File: src/rtl/dc_motor_ctrl.sv
// dc_motor_ctrl: multi-channel DC motor direction + PWM speed controller with dead time.
// Latency: a request before edge N moves the FSM at edge N; out_a/out_b/busy follow at N+1, led at N.
// Backpressure: none; requests are levels, and a channel in DEAD ignores them until dead time expires.
//
// Ports:
//   clk, rst_n      rising-edge clock, synchronous active-low reset
//   en              global enable; 0 acts as a stop request on every channel
//   cmd_fwd/cmd_rev per-channel level requests (both set = stop)
//   duty            packed per-channel duty, channel i at [i*PWM_W +: PWM_W]
//   out_a/out_b     registered H-bridge forward/reverse legs
//   busy            channel is in its dead-time window
//   led             channel-0 status: 101 fwd, 110 rev, 000 conflict, 011 otherwise
// Build option: define DC_MOTOR_BRAKE_EN to drive both legs high in STOP (brake) instead of coasting.
module dc_motor_ctrl #(
  parameter int NUM_CH   = 2,
  parameter int PWM_W    = 8,
  parameter int DEAD_CYC = 16
) (
  input  logic                    clk,
  input  logic                    rst_n,
  input  logic                    en,
  input  logic [NUM_CH-1:0]       cmd_fwd,
  input  logic [NUM_CH-1:0]       cmd_rev,
  input  logic [NUM_CH*PWM_W-1:0] duty,
  output logic [NUM_CH-1:0]       out_a,
  output logic [NUM_CH-1:0]       out_b,
  output logic [NUM_CH-1:0]       busy,
  output logic [2:0]              led
);

  localparam int DC_W = (DEAD_CYC > 1) ? $clog2(DEAD_CYC) : 1;
  localparam logic [DC_W-1:0] DEAD_LOAD = DC_W'(DEAD_CYC - 1);

  typedef enum logic [1:0] {ST_STOP, ST_FWD, ST_REV, ST_DEAD} state_e;

  state_e            state_q    [NUM_CH];
  state_e            state_d    [NUM_CH];
  logic [DC_W-1:0]   dead_cnt_q [NUM_CH];
  logic [DC_W-1:0]   dead_cnt_d [NUM_CH];
  logic [PWM_W-1:0]  duty_q     [NUM_CH];
  logic [PWM_W-1:0]  duty_d     [NUM_CH];
  logic [PWM_W-1:0]  pwm_cnt_q, pwm_cnt_d;
  logic [NUM_CH-1:0] out_a_q, out_a_d;
  logic [NUM_CH-1:0] out_b_q, out_b_d;
  logic [NUM_CH-1:0] busy_q, busy_d;
  logic [2:0]        led_q, led_d;

  logic [NUM_CH-1:0] req_fwd, req_rev, pwm_on, stop_drive;
  logic              period_end;

  // A conflicting fwd+rev request decodes as neither, i.e. stop.
  always_comb begin
    req_fwd = en ? (cmd_fwd & ~cmd_rev) : '0;
    req_rev = en ? (cmd_rev & ~cmd_fwd) : '0;
  end

  always_comb begin
    period_end = &pwm_cnt_q;
    pwm_cnt_d  = pwm_cnt_q + 1'b1;
  end

  always_comb begin
    for (int i = 0; i < NUM_CH; i++) begin
      state_d[i]    = state_q[i];
      dead_cnt_d[i] = dead_cnt_q[i];
      // Duty is only sampled on the last count so a period is never cut short or stretched.
      duty_d[i]     = period_end ? duty[i*PWM_W +: PWM_W] : duty_q[i];

      case (state_q[i])
        ST_STOP: begin
          if (req_fwd[i])      state_d[i] = ST_FWD;
          else if (req_rev[i]) state_d[i] = ST_REV;
        end
        ST_FWD: begin
          if (!req_fwd[i]) begin
            state_d[i]    = ST_DEAD;
            dead_cnt_d[i] = DEAD_LOAD;
          end
        end
        ST_REV: begin
          if (!req_rev[i]) begin
            state_d[i]    = ST_DEAD;
            dead_cnt_d[i] = DEAD_LOAD;
          end
        end
        ST_DEAD: begin
          // Requests are ignored until the window expires, even a return to the old direction.
          if (dead_cnt_q[i] != '0)  dead_cnt_d[i] = dead_cnt_q[i] - 1'b1;
          else if (req_fwd[i])      state_d[i]    = ST_FWD;
          else if (req_rev[i])      state_d[i]    = ST_REV;
          else                      state_d[i]    = ST_STOP;
        end
        default: state_d[i] = ST_STOP;
      endcase

      pwm_on[i] = (pwm_cnt_q < duty_q[i]);
`ifdef DC_MOTOR_BRAKE_EN
      stop_drive[i] = (state_q[i] == ST_STOP);
`else
      stop_drive[i] = 1'b0;
`endif
      out_a_d[i] = ((state_q[i] == ST_FWD) & pwm_on[i]) | stop_drive[i];
      out_b_d[i] = ((state_q[i] == ST_REV) & pwm_on[i]) | stop_drive[i];
      busy_d[i]  = (state_q[i] == ST_DEAD);
    end
  end

  always_comb begin
    led_d = 3'b011;
    if (req_fwd[0])                         led_d = 3'b101;
    else if (req_rev[0])                    led_d = 3'b110;
    else if (en & cmd_fwd[0] & cmd_rev[0])  led_d = 3'b000;
  end

  always_ff @(posedge clk) begin
    if (!rst_n) begin
      pwm_cnt_q <= '0;
      out_a_q   <= '0;
      out_b_q   <= '0;
      busy_q    <= '0;
      led_q     <= 3'b011;
      for (int i = 0; i < NUM_CH; i++) begin
        state_q[i]    <= ST_STOP;
        dead_cnt_q[i] <= '0;
        duty_q[i]     <= '0;
      end
    end else begin
      pwm_cnt_q <= pwm_cnt_d;
      out_a_q   <= out_a_d;
      out_b_q   <= out_b_d;
      busy_q    <= busy_d;
      led_q     <= led_d;
      for (int i = 0; i < NUM_CH; i++) begin
        state_q[i]    <= state_d[i];
        dead_cnt_q[i] <= dead_cnt_d[i];
        duty_q[i]     <= duty_d[i];
      end
    end
  end

  assign out_a = out_a_q;
  assign out_b = out_b_q;
  assign busy  = busy_q;
  assign led   = led_q;

endmodule

File: config.mk
export PLATFORM = asap7
export DESIGN_NAME = dc_motor_ctrl
export DESIGN_NICKNAME = d
export VERILOG_FILES = /design/src/rtl/dc_motor_ctrl.sv
export SDC_FILE = /design/constraint.sdc
export NUM_CORES = 1
export LEC_CHECK = 0
export BUFFER_PORTS_ARGS = -buffer_cell BUFx4_ASAP7_75t_R
export CAP_MARGIN = 0
export CORE_MARGIN = 1
export CORE_UTILIZATION = 56
export CORNER = BC
export DETAILED_ROUTE_END_ITERATION = 10
export PLACE_DENSITY_LB_ADDON = 0.3
export SLEW_MARGIN = 20
export SYNTH_ARGS = -nofsm -noshare
export SYNTH_HDL_FRONTEND = slang
export SYNTH_SLANG_ARGS = --single-unit
File: constraint.sdc
# times in ps, capacitances in fF
create_clock -name clk -period 220 [get_ports clk]
set_input_delay 22 -clock clk [delete_from_list [all_inputs] [get_ports clk]]
set_output_delay 22 -clock clk [all_outputs]
set_load 3 [all_outputs]
File: asap7_excerpts/config.mk
# Excerpt of asap7/config.mk
# A value set with ?= is a default, which the design's own settings replace.
export DONT_USE_CELLS          = *x1p*_ASAP7* *xp*_ASAP7*
export DONT_USE_CELLS          += SDF* ICG*
export PLACE_DENSITY ?= 0.60
export MIN_ROUTING_LAYER       ?= M2
export MIN_CLK_ROUTING_LAYER   ?= M4
export MAX_ROUTING_LAYER       ?= M7
File: asap7_excerpts/tech.lef
# Excerpt of asap7/lef/asap7_tech_1x_201209.lef
LAYER M1
  TYPE ROUTING ;
  DIRECTION VERTICAL ;
  PITCH 0.036 ;
  WIDTH 0.018 ;
END M1
LAYER M2
  TYPE ROUTING ;
  DIRECTION HORIZONTAL ;
  WIDTH 0.018 ;
  PITCH 0.045 0.036 ;
END M2
LAYER M3
  TYPE ROUTING ;
  DIRECTION VERTICAL ;
  PITCH 0.036 ;
  WIDTH 0.018 ;
END M3
LAYER M4
  TYPE ROUTING ;
  DIRECTION HORIZONTAL ;
  PITCH 0.048 ;
  WIDTH 0.024 ;
END M4
LAYER M5
  TYPE ROUTING ;
  DIRECTION VERTICAL ;
  PITCH 0.048 ;
  WIDTH 0.024 ;
END M5
LAYER M6
  TYPE ROUTING ;
  DIRECTION HORIZONTAL ;
  PITCH 0.064 ;
  WIDTH 0.032 ;
END M6
LAYER M7
  TYPE ROUTING ;
  DIRECTION VERTICAL ;
  PITCH 0.064 ;
  WIDTH 0.032 ;
  TYPE ROUTING ;
  DIRECTION VERTICAL ;
END M7
# Excerpt of asap7/lef/asap7sc7p5t_28_R_1x_220121a.lef
SITE asap7sc7p5t
  CLASS CORE ;
  SIZE 0.054 BY 0.270 ;
END asap7sc7p5t
File: asap7_excerpts/setRC.tcl
# Excerpt of asap7/setRC.tcl
# Resistance in kohm and capacitance in fF, per um of wire. Final timing uses extracted values instead.
set_layer_rc -layer M2 -resistance 4.62311E-02 -capacitance 1.84542E-01
set_layer_rc -layer M3 -resistance 3.63251E-02 -capacitance 1.53955E-01
set_layer_rc -layer M4 -resistance 2.03083E-02 -capacitance 1.89434E-01
set_layer_rc -layer M5 -resistance 1.93005E-02 -capacitance 1.71593E-01
set_layer_rc -layer M6 -resistance 1.18619E-02 -capacitance 1.76146E-01
set_layer_rc -layer M7 -resistance 1.25311E-02 -capacitance 1.47030E-01
set_wire_rc -signal -resistance 3.23151E-02 -capacitance 1.73323E-01
set_wire_rc -clock -resistance 5.13971E-02 -capacitance 1.44549E-01
File: asap7_excerpts/cells.lib
/* Parts of the Liberty data used for synthesis and timing (excerpt, values as in the source). It
   holds, for a selection of cell families, the type with the most total area after synthesis of the
   first run. Some cells of the worst setup path after synthesis of the first run are included.
   Delay tables are given for some arcs of that path, cut to the rows and columns near its slews and
   loads. Of an arc's conditions, only those that set its delay on the path are kept. All files have
   the units and conditions of the first. Everything else is left out. */
/* asap7/lib/NLDM/asap7sc7p5t_INVBUF_RVT_FF_nldm_220122.lib.gz */
library (asap7sc7p5t_INVBUF_RVT_FF_nldm_211120) {
  delay_model : table_lookup;
  capacitive_load_unit (1,ff);
  leakage_power_unit : "1pW";
  time_unit : "1ps";
  voltage_unit : "1V";
  input_threshold_pct_fall : 50;
  input_threshold_pct_rise : 50;
  nom_temperature : 0;
  nom_voltage : 0.77;
  output_threshold_pct_fall : 50;
  output_threshold_pct_rise : 50;
  slew_lower_threshold_pct_fall : 10;
  slew_lower_threshold_pct_rise : 10;
  slew_upper_threshold_pct_fall : 90;
  slew_upper_threshold_pct_rise : 90;
  operating_conditions (PVT_0P77V_0C) {
    process : 1;
    temperature : 0;
    voltage : 0.77;
  }
  lu_table_template (delay_template_7x7_x1) {
    variable_1 : input_net_transition;
    variable_2 : total_output_net_capacitance;
  }
  cell (BUFx6f_ASAP7_75t_R) {
    area : 0.1458;
    pin (Y) {
      direction : output;
      function : "A";
      timing () {
        related_pin : "A";
        timing_sense : positive_unate;
        timing_type : combinational;
        cell_fall (delay_template_7x7_x1) {
          index_1 ("5, 10, 20");
          index_2 ("2.88, 5.76, 11.52, 23.04");
          values ( \
            "11.6621, 13.293, 16.0337, 20.8956", \
            "13.3651, 14.9841, 17.745, 22.5971", \
            "16.4406, 18.0847, 20.795, 25.6444" \
          );
        }
      }
    }
    pin (A) {
      direction : input;
      capacitance : 1.33316;
    }
  }
}
/* asap7/lib/NLDM/asap7sc7p5t_OA_RVT_FF_nldm_211120.lib.gz */
library (asap7sc7p5t_OA_RVT_FF_nldm_211120) {
  lu_table_template (delay_template_7x7_x1) {
    variable_1 : input_net_transition;
    variable_2 : total_output_net_capacitance;
  }
  cell (OA211x2_ASAP7_75t_R) {
    area : 0.11664;
    leakage_power () {
      value : 109.87;
    }
    pin (Y) {
      direction : output;
      function : "(A1 * B * C) + (A2 * B * C)";
      timing () {
        related_pin : "B";
        timing_sense : positive_unate;
        timing_type : combinational;
        when : "(A1 * !A2 * C)";
        cell_rise (delay_template_7x7_x1) {
          index_1 ("5, 10, 20");
          index_2 ("1.44, 2.88, 5.76");
          values ( \
            "19.9853, 22.859, 27.6357", \
            "21.0047, 23.8775, 28.6563", \
            "23.1398, 26.0131, 30.7879" \
          );
        }
      }
    }
    pin (A1) {
      direction : input;
      capacitance : 0.541166;
    }
    pin (A2) {
      direction : input;
      capacitance : 0.570419;
    }
    pin (B) {
      direction : input;
      capacitance : 0.437017;
    }
    pin (C) {
      direction : input;
      capacitance : 0.447261;
    }
  }
}
/* asap7/lib/NLDM/asap7sc7p5t_SIMPLE_RVT_FF_nldm_211120.lib.gz */
library (asap7sc7p5t_SIMPLE_RVT_FF_nldm_250407) {
  lu_table_template (delay_template_7x7) {
    variable_1 : input_net_transition;
    variable_2 : total_output_net_capacitance;
  }
  cell (AND3x1_ASAP7_75t_R) {
    area : 0.08748;
    cell_leakage_power : 64.4823;
    leakage_power () {
      value : 64.4823;
    }
    pin (Y) {
      direction : output;
      function : "(A * B * C)";
    }
    pin (A) {
      direction : input;
      capacitance : 0.653322;
    }
    pin (B) {
      direction : input;
      capacitance : 0.612447;
    }
    pin (C) {
      direction : input;
      capacitance : 0.645417;
    }
  }
  cell (NAND2x1_ASAP7_75t_R) {
    area : 0.08748;
    cell_leakage_power : 73.0228;
    leakage_power () {
      value : 73.0228;
    }
    pin (Y) {
      direction : output;
      function : "(!A) + (!B)";
      timing () {
        related_pin : "B";
        timing_sense : negative_unate;
        timing_type : combinational;
        cell_rise (delay_template_7x7) {
          index_1 ("10, 20");
          index_2 ("0.72, 1.44, 2.88");
          values ( \
            "7.80387, 9.91639, 13.8902", \
            "10.0462, 12.84, 17.2648" \
          );
        }
      }
    }
    pin (A) {
      direction : input;
      capacitance : 1.07898;
    }
    pin (B) {
      direction : input;
      capacitance : 1.08055;
    }
  }
  cell (OR2x2_ASAP7_75t_R) {
    area : 0.08748;
    pin (Y) {
      direction : output;
      function : "(A) + (B)";
      timing () {
        related_pin : "B";
        timing_sense : positive_unate;
        timing_type : combinational;
        cell_fall (delay_template_7x7) {
          index_1 ("5, 10, 20");
          index_2 ("1.44, 2.88");
          values ( \
            "16.225, 18.6723", \
            "17.7157, 20.1673", \
            "20.7449, 23.1828" \
          );
        }
      }
    }
    pin (A) {
      direction : input;
      capacitance : 0.574119;
    }
    pin (B) {
      direction : input;
      capacitance : 0.572042;
    }
  }
  cell (OR3x2_ASAP7_75t_R) {
    area : 0.10206;
    pin (Y) {
      direction : output;
      function : "(A) + (B) + (C)";
      timing () {
        related_pin : "C";
        timing_sense : positive_unate;
        timing_type : combinational;
        cell_fall (delay_template_7x7) {
          index_1 ("20, 40");
          index_2 ("1.44, 2.88");
          values ( \
            "27.023, 29.9376", \
            "29.9781, 32.9546" \
          );
        }
      }
    }
    pin (A) {
      direction : input;
      capacitance : 0.654571;
    }
    pin (B) {
      direction : input;
      capacitance : 0.613134;
    }
    pin (C) {
      direction : input;
      capacitance : 0.643408;
    }
  }
}
/* asap7/lib/NLDM/asap7sc7p5t_SEQ_RVT_FF_nldm_220123.lib */
library (asap7sc7p5t_SEQ_RVT_FF_nldm_220123) {
  lu_table_template (delay_template_7x7) {
    variable_1 : input_net_transition;
    variable_2 : total_output_net_capacitance;
  }
  cell (DFFHQNx1_ASAP7_75t_R) {
    area : 0.2916;
    leakage_power () {
      value : 150.698;
    }
    pin (QN) {
      direction : output;
      function : "IQN";
      timing () {
        related_pin : "CLK";
        timing_sense : non_unate;
        timing_type : rising_edge;
        cell_fall (delay_template_7x7) {
          index_1 ("5, 10");
          index_2 ("0.72, 1.44");
          values ( \
            "32.221, 35.789", \
            "33.746, 37.3171" \
          );
        }
      }
    }
    pin (CLK) {
      direction : input;
      capacitance : 0.52201;
    }
    pin (D) {
      direction : input;
      capacitance : 0.62135;
    }
    ff (IQN,IQNN) {
      clocked_on : "CLK";
      next_state : "!D";
    }
  }
}
# Cells and area after synthesis of the first run, for the excerpt's cell types
# synth_cell_usage
cell_type	count	area_um2
DFFHQNx1	45	13.122
NAND2x1	33	2.887
OA211x2	23	2.683
AND3x1	21	1.837
BUFx6f	5	0.729
OR2x2	5	0.437
OR3x2	1	0.102
types not in the excerpt (25)	128	11.445
total	261	33.242

# Worst setup path after synthesis of the first run, arc by arc
# OpenSTA, ideal clock, no wires.
# synth_launch
path_type	reg-to-reg
launch_clk_at_ps	0.0
# synth_path_arcs
cell_type	pins	edges	input_transition_ps	fanout	load_fF	cell_delay_ps
DFFHQNx1	CLK -> QN	rise -> fall	0.0	1	1.33	33.7
BUFx6f	A -> Y	fall -> fall	16.7	8	5.60	17.0
OR5x1	C -> Y	fall -> fall	8.4	4	2.90	38.8
OR3x2	C -> Y	fall -> fall	22.8	3	2.25	29.1
OR2x2	B -> Y	fall -> fall	12.5	1	1.33	18.3
BUFx6f	A -> Y	fall -> fall	7.8	6	6.59	14.6
BUFx6f	A -> Y	fall -> fall	9.0	10	10.81	17.1
NAND2x1	B -> Y	fall -> rise	12.6	1	0.44	7.5
OA211x2	B -> Y	rise -> rise	13.2	1	0.62	20.1
# synth_capture
arrival_time_ps	196.0
required_time_ps	204.8
slack_ps	8.8

==> impl_metrics.yaml, run 1 <==
sta:
  rsz0062_at_grt: "false"
  hold_violations: 0
  worst_pin_slew_ps: 62.1
  maxSlewViolCount: 0
  min_period_ps: 202
  fin_skew_ps: 4.12
  slew_headroom_pct: 80.6
  finalCritPeriodShare_pct: 91.8
  tns_ps: 0
  setup_viol_count_final: 0
  fmax_ghz: 4.95
hold_path:
  hold_class: "in -> reg"
logic_synthesis:
  ys_warn_count: 1
  ys_seq_area_share_pct: 39.5
  syn_area_um2: 33.2
  synthCells: 261
  synthesis.nets: 284
  ys_ff_latch: 45
  ys_types: 32
  avgSynthCellArea_um2: 0.127
die:
  die-height_um: 9.70
  rows: 28
  dieWidth_um: 9.70
  ios: 32
  die-area_um2: 94.2
  core_area_um2: 58.0
  initial_utilization_pct: 57.3
layout:
  finalInstanceArea_um2: 38.2
  finalNetCount: 315
  drive_gt1_share_pct: 36.5
  area_growth_pct: 14.8
  finalNonFillerCells: 349
  antenna_cells: 0
  fillers: 305
grt:
  grt_pass1_vias: 2208
  grt_pass1_wl_um: 900
  gr-total-overflow: 0
  grt_max_degree: 47
  grt_usage_pct: 7.07
routing:
  num_vias: 2303
  wire_per_inst_um: 1.51
  drt.antenna.violating_nets: 0
  drc: 0
  vias_per_cell: 6.60
  drt_first_pass_iters: 2
  drt-total-wl_um: 526
  drtIter0Drc: 8
pwr:
  powerDensity_nw_per_um2: 20800
  leakagePower_nw: 25.3
  ir_worst_vdd_v: 0.00556
  power_mw: 0.796
setup_path:
  r2r_setup_slack_ps: 18
  worstReg2RegEnd: "duty_q[0][12]"
  rr_worst_depth: 6
  cp-endpoint: "duty_q[0][12]"
  crit_path_end_kind: "flop"
  startpoint_type: "flop"
  cp_max_fo: 17
  crit_type: "reg -> reg"
  reg2reg_from: "pwm_cnt_q[1]"
  cp.required_ps: 252
  crit_start: "pwm_cnt_q[1]"
  cp_data_arrival_time_ps: 234
clock_network:
  clock_latency_ps: 41
  cts_max_level: 2
  post-cts-setup-buffers: 0
  post_cts_resized: 0
  clock_path_buffers: 2
  cts_made_buffers: 5
  cts-root-buf: "BUFx2"
  clkTransAtPathRegs_ps: 30
  cts_tree: "done"
  cts_sinks: 45
  cts_hold_buf: 0
outcome:
  status: "complete, no violations"
placed_design:
  dp_hpwl_um: 391
  place.gp.congestion: 0.557
  dp.cells: 341
  io_buffers: 31
  dpl_cell_area_um2: 37.2
flow_run:
  cap_violations: 0
how the worst min path moves through the flow:
stage | start | endpoint | slack (ps) | cells after the start
2_1_floorplan | duty[0] | duty_q[0][0] | 33 | 1
3_3_place_gp | dead_cnt_q[0][2] | dead_cnt_q[0][2] | 47 | 2
3_5_place_dp | state_q[0][0] | out_b[0] | 48 | 1
4_1_cts | en | led[2] | 2 | 2
5_1_grt | en | led[2] | 1 | 2
6_report | en | led[2] | 3 | 2
area by class of cell:
type	count	area, um2	area share, %
multi-input combinational	161	16.9	44.4
sequential	45	13.1	34.4
timing repair buffer	37	3.69	9.66
inverter	42	1.84	4.81
tap	56	1.63	4.28
clock buffer	8	0.948	2.48
cells in the mapped netlist:
library cell,instances,area share (%)
DFFHQNx1,45,39
INVx1,42,5.5
NAND2x1,33,8.7
OA211x2,23,8.1
AND3x1,21,5.5
OA21x2,12,3.7
AND2x2,9,2.4
OR3x1,9,2.4
AO21x1,8,2.1
AND4x1,6,1.8
BUFx2,6,1.3
BUFx6f,5,2.2
OR2x2,5,1.3
AO221x1,3,1.3
AOI21x1,3,1.1
AOI22x1,3,1.3
OAI21x1,3,1.1
XOR2x2,3,1.4
AND5x1,2,0.70
AO32x1,2,0.70
BUFx3,2,0.53
OA31x2,2,1.3
OAI22x1,2,0.88
OR2x4,2,0.70
OR5x1,2,0.70
XNOR2x2,2,0.96
AO31x2,1,0.70
MAJx2,1,0.39
NOR2x1,1,0.26
NOR3x1,1,0.48
OA221x2,1,0.70
OR3x2,1,0.31
stage by stage:
stage	setup slack (ps)	utilization (%)	hold slack (ps)
after global routing	12.0	65.8	0.973
after CTS	20.4	65.8	1.57
final	18.0	65.8	3.34
after floorplan	8.78	-	33.1
after detailed placement	20.6	64.2	48.2
after global placement	23.0	64.2	47.3
registers in the layout, indices dropped and copies added (netlist names):
| name | cells |
|---|---|
| led | 3 |
| state_q | 4 |
| busy | 2 |
| out_b | 2 |
| pwm_cnt_q | 8 |
| dead_cnt_q | 8 |
| out_a | 2 |
| duty_q | 16 |
cell families after synthesis:
group / synth area share (%)
xor gates and xnor gates: 2.41
buffers and inverters: 9.56
DFF: 39.5
adders and majority gates: 0.395
and+or+nand+nor: 25.3
AOI/OAI and AO/OA: 22.9
layer usage:
layer | track usage, % | wire length [um] | share of wire (%) | vias to the layer above
M6 | 0 | 0 | 0 | 0
M1 | - | - | - | 952
M3 | 14.1 | 260 | 49 | 89
M4 | 2.40 | 29 | 5.5 | 27
M2 | 15.2 | 214 | 41 | 1235
M5 | 2.81 | 21 | 4.0 | 0
M7 | 0 | 0 | 0 | -
worst max-delay path: stages (launching register included):
cell and delay [ps]:
DFFHQNx1 43, OR5x1 43, OR3x2 30, OR2x2 19, BUFx3 24, NAND2x1 11, OA211x2 20
layout by cell type (no fill, tap or decap), types with 3 or more instances in the layout:
cell,n
NAND2x1,33
OA21x2,12
OR2x2,5
OAI21x1,3
INVx1,42
BUFx2,7
AND4x1,6
AND3x1,21
BUFx4,31
AOI22x1,3
AO21x1,8
BUFx3,6
OA211x2,23
XOR2x2,3
DFFHQNx1,45
AND2x2,9
AO221x1,3
OR3x1,9
AOI21x1,3
power breakdown:
part | switching, mW | total (mW) | internal [mW]
clock network | 0.101 | 0.204 | 0.103
logic | 0.101 | 0.203 | 0.102
registers | 0.0325 | 0.389 | 0.357
Note: power is estimated with default switching activity, not from simulation.
==> inputs of run 2 (changes only) <==
--- a/config.mk
+++ b/config.mk
@@ -6,12 +6,11 @@
 export NUM_CORES = 1
 export LEC_CHECK = 0
 export BUFFER_PORTS_ARGS = -buffer_cell BUFx4_ASAP7_75t_R
-export CAP_MARGIN = 0
 export CORE_MARGIN = 1
 export CORE_UTILIZATION = 56
 export CORNER = BC
 export DETAILED_ROUTE_END_ITERATION = 10
-export PLACE_DENSITY_LB_ADDON = 0.3
+export PLACE_DENSITY = 0.8
 export SLEW_MARGIN = 20
 export SYNTH_ARGS = -nofsm -noshare
 export SYNTH_HDL_FRONTEND = slang
==> run 2 against run 1 <==
Compared with the run above:
- clock power shrank 11%
- flip-flop and latch count is the same
- utilization decreased by 0.10 points
- register-to-register slack is essentially flat
- largest cell class unchanged
- largest power group unchanged
==> impl_metrics.yaml, run 2 (synthesized netlist as in run 1, its figures left out) <==
outcome:
  status: "complete, no violations"
placed_design:
  io_buffers: 31
  place.gp.congestion: 0.517
  dp_hpwl_um: 392
  dp.cells: 341
layout:
  largest_register: "duty_q"
  final_common_cell: "DFFHQNx1"
  antenna_cells: 0
  finalNetCount: 316
  drive_gt1_share_pct: 36.7
  largest_register_ffs: 16
  top_regs: "duty_q (16), dead_cnt_q (8), pwm_cnt_q (8)"
  area_growth_pct: 14.7
  finalNonFillerCells: 350
  mostFrequentLayoutCells: "45 x DFFHQNx1, 42 x INVx1, 33 x NAND2x1, 31 x BUFx4, 23 x OA211x2"
sta:
  rsz0062_at_grt: "false"
  min_period_ps: 203
  slew_headroom_pct: 78.1
  fmax_ghz: 4.93
  worst_pin_slew_ps: 70.1
  tns_ps: 0
  maxSlewViolCount: 0
  hold_violations: 0
  fin_skew_ps: 4.15
  finalCritPeriodShare_pct: 92.2
  setup_viol_count_final: 0
die:
  rows: 28
  initial_utilization_pct: 57.3
  die-height_um: 9.70
  die-area_um2: 94.2
  ios: 32
  core_area_um2: 58.0
  dieWidth_um: 9.70
clock_network:
  cts_made_buffers: 5
  cts_max_level: 2
  cts-root-buf: "BUFx2"
  clock_path_buffers: 2
  clock_latency_ps: 41
  cts_sinks: 45
  post_cts_resized: 0
  cts_tree: "done"
  post-cts-setup-buffers: 0
  clkTransAtPathRegs_ps: 33
pwr:
  switching_share_pct: 30.7
  power_frac_clock_pct: 23.5
  powerDensity_nw_per_um2: 20300
  power_frac_seq_pct: 50.2
  switchingPower_mw: 0.237
  p_int_mw: 0.536
  p_comb_share_pct: 26.2
  leakagePower_nw: 25.2
  ir_worst_vdd_v: 0.00408
setup_path:
  crit_start: "pwm_cnt_q[1]"
  cp_max_fo: 16
  reg2reg_from: "pwm_cnt_q[1]"
  cp_data_arrival_time_ps: 236
  cp.required_ps: 253
  startpoint_type: "flop"
  crit_path_end_kind: "flop"
  crit_type: "reg -> reg"
routing:
  wire_per_inst_um: 1.50
  vias_per_cell: 6.51
  drt-total-wl_um: 526
  num_vias: 2278
  drtIter0Drc: 51
  drt.antenna.violating_nets: 0
  drc: 0
  drt_first_pass_iters: 4
hold_path:
  hold_class: "in -> reg"
  min_from: "en"
flow_run:
  cap_violations: 0
grt:
  grt_max_degree: 47
  grt_pass1_wl_um: 922
  grt_pass1_vias: 2237
  gr-total-overflow: 0
  grt_usage_pct: 7.20
[run 2: changes by cell type in the layout (fill, tap and decap cells not counted), sizes merged]
cell  before  now
INV       42   43
[run 2: stage by stage]
stage	utilization (%)	cell area [um2]	hold slack [ps]	worst slack, ps	total power [mW]
6_report	65.7	38.1	2.10	17.1	0.773
5_1_grt	65.7	38.1	0.238	11.1	0.795
4_1_cts	65.6	38.0	0.952	19.1	0.775
3_5_place_dp	64.2	37.2	47.8	20.6	0.604
3_3_place_gp	64.2	37.2	47.3	23.7	0.601
2_1_floorplan	-	33.2	33.1	8.78	0.568
[run 2: timing repair]
item	in CTS	in global routing
hold buffers	0	1
endpoints found under the setup margin	0	0
hold endpoints to repair	0	1
[run 2: power groups by stage]
| stage | combinational [mW] | clock (mW) | sequential (mW) |
|---|---|---|---|
| CTS | 0.203 | 0.184 | 0.389 |
| detailed placement | 0.202 | 0 | 0.401 |
| global route | 0.211 | 0.193 | 0.391 |
| global placement | 0.200 | 0 | 0.401 |
| floorplan | 0.169 | 0 | 0.399 |
| finish | 0.203 | 0.182 | 0.388 |
[run 2: layout make-up]
type / instances / area [um2]
fillers: 319 / 19.9
clock inverters: 1 / 0.102
flip-flops and latches: 45 / 13.1
clock buffers: 7 / 0.714
inverters: 42 / 1.84
multi-input cells: 161 / 16.9
repair buffers: 38 / 3.76
well taps: 56 / 1.63
[run 2: path summary, 6_finish.rpt]
path	endpoint	slack [ps]	cells after the start
max	duty_q[0][7]	17	6
min	led[2]	2	2
max reg2reg	duty_q[0][7]	17	6
min reg2reg	out_b[0]	47	1
[run 2: routing by layer]
metal / wire length, um / vias to the layer above / global-route usage, % / share of wire [%]
M1: - / 954 / - / -
M2: 208 / 1215 / 15.5 / 40
M3: 261 / 89 / 14.2 / 50
M4: 35 / 20 / 2.78 / 6.7
M5: 20 / 0 / 2.59 / 3.8
M6: 0 / 0 / 0 / 0
M7: 0 / - / 0 / 0
[run 2: critical path, stage by stage, from the launching register on]
cell	delay (ps)
DFFHQNx1	42
OR5x1	42
OR3x2	30
OR2x2	19
BUFx3	23
NAND2x1	12
OA211x2	20
==> inputs of run 3 (changes only) <==
--- a/config.mk
+++ b/config.mk
@@ -11,6 +11,7 @@
 export CORNER = BC
 export DETAILED_ROUTE_END_ITERATION = 10
 export PLACE_DENSITY = 0.8
+export SETUP_SLACK_MARGIN = 30.0
 export SLEW_MARGIN = 20
 export SYNTH_ARGS = -nofsm -noshare
 export SYNTH_HDL_FRONTEND = slang
==> run 3 against run 2 <==
Compared with the run above:
- critical path type unchanged
- hold slack gained 1.8 ps
- largest cell class unchanged
- non-clock buffer count up 7
- largest power group unchanged
- clock skew decreased by 0.18 ps
- combinational power about the same
- critical endpoint is now duty_q[0][12]
- total power up 0.35%
- sequential share of layout area shrank 0.96 points
==> impl_metrics.yaml, run 3 (synthesized netlist as in run 1, its figures left out) <==
outcome:
  status: "complete, no violations"
sta:
  tns_ps: 0
  hold_violations: 0
  worst_pin_slew_ps: 83.1
  setup_viol_count_final: 0
  slew_headroom_pct: 74.0
  rsz0062_at_grt: "true"
  maxSlewViolCount: 0
  finalCritPeriodShare_pct: 84.3
  fin_skew_ps: 3.97
  fmax_ghz: 5.39
  min_period_ps: 186
die:
  core_area_um2: 58.0
  ios: 32
  rows: 28
  initial_utilization_pct: 57.3
  die-area_um2: 94.2
  dieWidth_um: 9.70
  die-height_um: 9.70
layout:
  drive_gt1_share_pct: 38.5
  antenna_cells: 0
  largest_register_ffs: 16
  finish.utilization_pct: 67.6
  fillers: 312
  area_growth_pct: 17.9
  final_common_cell: "DFFHQNx1"
  top_regs: "duty_q (16), dead_cnt_q (8), pwm_cnt_q (8)"
  largest_register: "duty_q"
  mostFrequentLayoutCells: "45 x DFFHQNx1, 42 x INVx1, 32 x NAND2x1, 32 x BUFx4, 23 x OA211x2"
  finalNetCount: 323
grt:
  grt_pass1_wl_um: 919
  grt_usage_pct: 7.33
  gr-total-overflow: 0
  grt_pass1_vias: 2204
  grt_max_degree: 47
clock_network:
  cts_made_buffers: 5
  cts_max_level: 2
  clock_latency_ps: 41
  cts_sinks: 45
  cts_hold_buf: 0
  cts_tree: "done"
  clkTransAtPathRegs_ps: 30
  clock_path_buffers: 2
  cts-root-buf: "BUFx2"
routing:
  drtIter0Drc: 61
  drc: 0
  drt-total-wl_um: 555
  num_vias: 2368
  drt_first_pass_iters: 3
  dr_wl_m3_um: 262
  wire_per_inst_um: 1.55
  wl_m4_um: 35
  vias_per_cell: 6.63
  wl_m2_um: 232
  drt.antenna.violating_nets: 0
setup_path:
  critPathSlowestCell: "DFFHQNx1"
  crit_type: "reg -> reg"
  crit_path_end_kind: "flop"
  startpoint_type: "flop"
  critPathMaxStageDelay_ps: 42
  cp_max_fo: 8
  crit_chain: "OR5x1 -> OR3x2 -> OR2x6 -> BUFx6f -> NAND2x1 -> OA211x2"
  cp_top_family: "simple AND/OR/NAND/NOR gates"
  critPathBufInv: 1
  cp_data_arrival_time_ps: 221
  cp.required_ps: 255
placed_design:
  dp_hpwl_um: 393
  place.gp.congestion: 0.555
  io_buffers: 31
pwr:
  powerDensity_nw_per_um2: 19800
  ir_worst_vdd_v: 0.00461
  leakagePower_nw: 27.5
flow_run:
  cap_violations: 0
hold_path:
  hold_class: "in -> reg"
run 3: cell types whose count changed in the layout (fill, tap and decap cells not counted):
cell     previous run  this run
BUFx12f             0         1
BUFx2               6         5
BUFx3               6        10
BUFx4              31        32
BUFx4f              1         2
BUFx6f              0         2
INVx5               1         0
NAND2x1            33        32
NAND2x2             0         1
OR2x2               5         4
OR2x6               0         1
run 3: what timing repair did:
| item | in CTS | in global routing |
|---|---|---|
| pin swaps | 0 | 5 |
| setup buffers | 1 | 3 |
| cloned | 0 | 2 |
| endpoints found under the hold margin | 0 | 0 |
| endpoints found under the setup margin | 13 | 13 |
| gates resized for setup | 3 | 4 |
run 3: cell type report:
type / instances / area (um2) / area share [%]
clock buffers: 8 / 0.831 / 2.12
inverters: 42 / 1.84 / 4.69
multi-input cells: 161 / 17.1 / 43.6
flip-flops and latches: 45 / 13.1 / 33.5
well taps: 56 / 1.63 / 4.17
repair buffers: 45 / 4.69 / 12.0
run 3: metal layers:
layer / vias up / global-route usage, % / share of wire, %
M1: 968 / - / -
M2: 1263 / 16.8 / 42
M3: 111 / 13.7 / 47
M4: 26 / 2.24 / 6.3
M5: 0 / 3.12 / 4.3
M6: 0 / 0 / 0
M7: - / 0 / 0
run 3: path summary, 6_finish.rpt:
check | start | to | slack, ps | depth (start not counted)
setup / recovery | pwm_cnt_q[1] | duty_q[0][12] | 34 | 6
hold / removal | duty[14] | duty_q[0][14] | 4 | 2
setup reg to reg | pwm_cnt_q[1] | duty_q[0][12] | 34 | 6
hold reg to reg | dead_cnt_q[0][2] | dead_cnt_q[0][2] | 49 | 2
run 3: metrics by stage:
step | hold slack [ps] | setup slack (ps) | instance area (um2) | power [mW] | cells
3_5_place_dp | 47.1 | 19.2 | 37.5 | 0.602 | 343
5_1_grt | 1.04 | 28.4 | 39.2 | 0.796 | 357
3_3_place_gp | 46.5 | 22.6 | 37.5 | 0.601 | 343
2_1_floorplan | 33.1 | 12.5 | 33.4 | 0.568 | 261
4_1_cts | 3.17 | 30.4 | 38.6 | 0.775 | 352
6_report | 3.93 | 34.5 | 39.2 | 0.776 | 357
run 3: where the power goes:
| part | internal [mW] | leakage (nW) | switching, mW |
|---|---|---|---|
| sequential | 0.357 | 7.29 | 0.0321 |
| combinational | 0.102 | 19.6 | 0.101 |
| clock | 0.0835 | 0.620 | 0.100 |
| total | 0.542 | 27.5 | 0.233 |
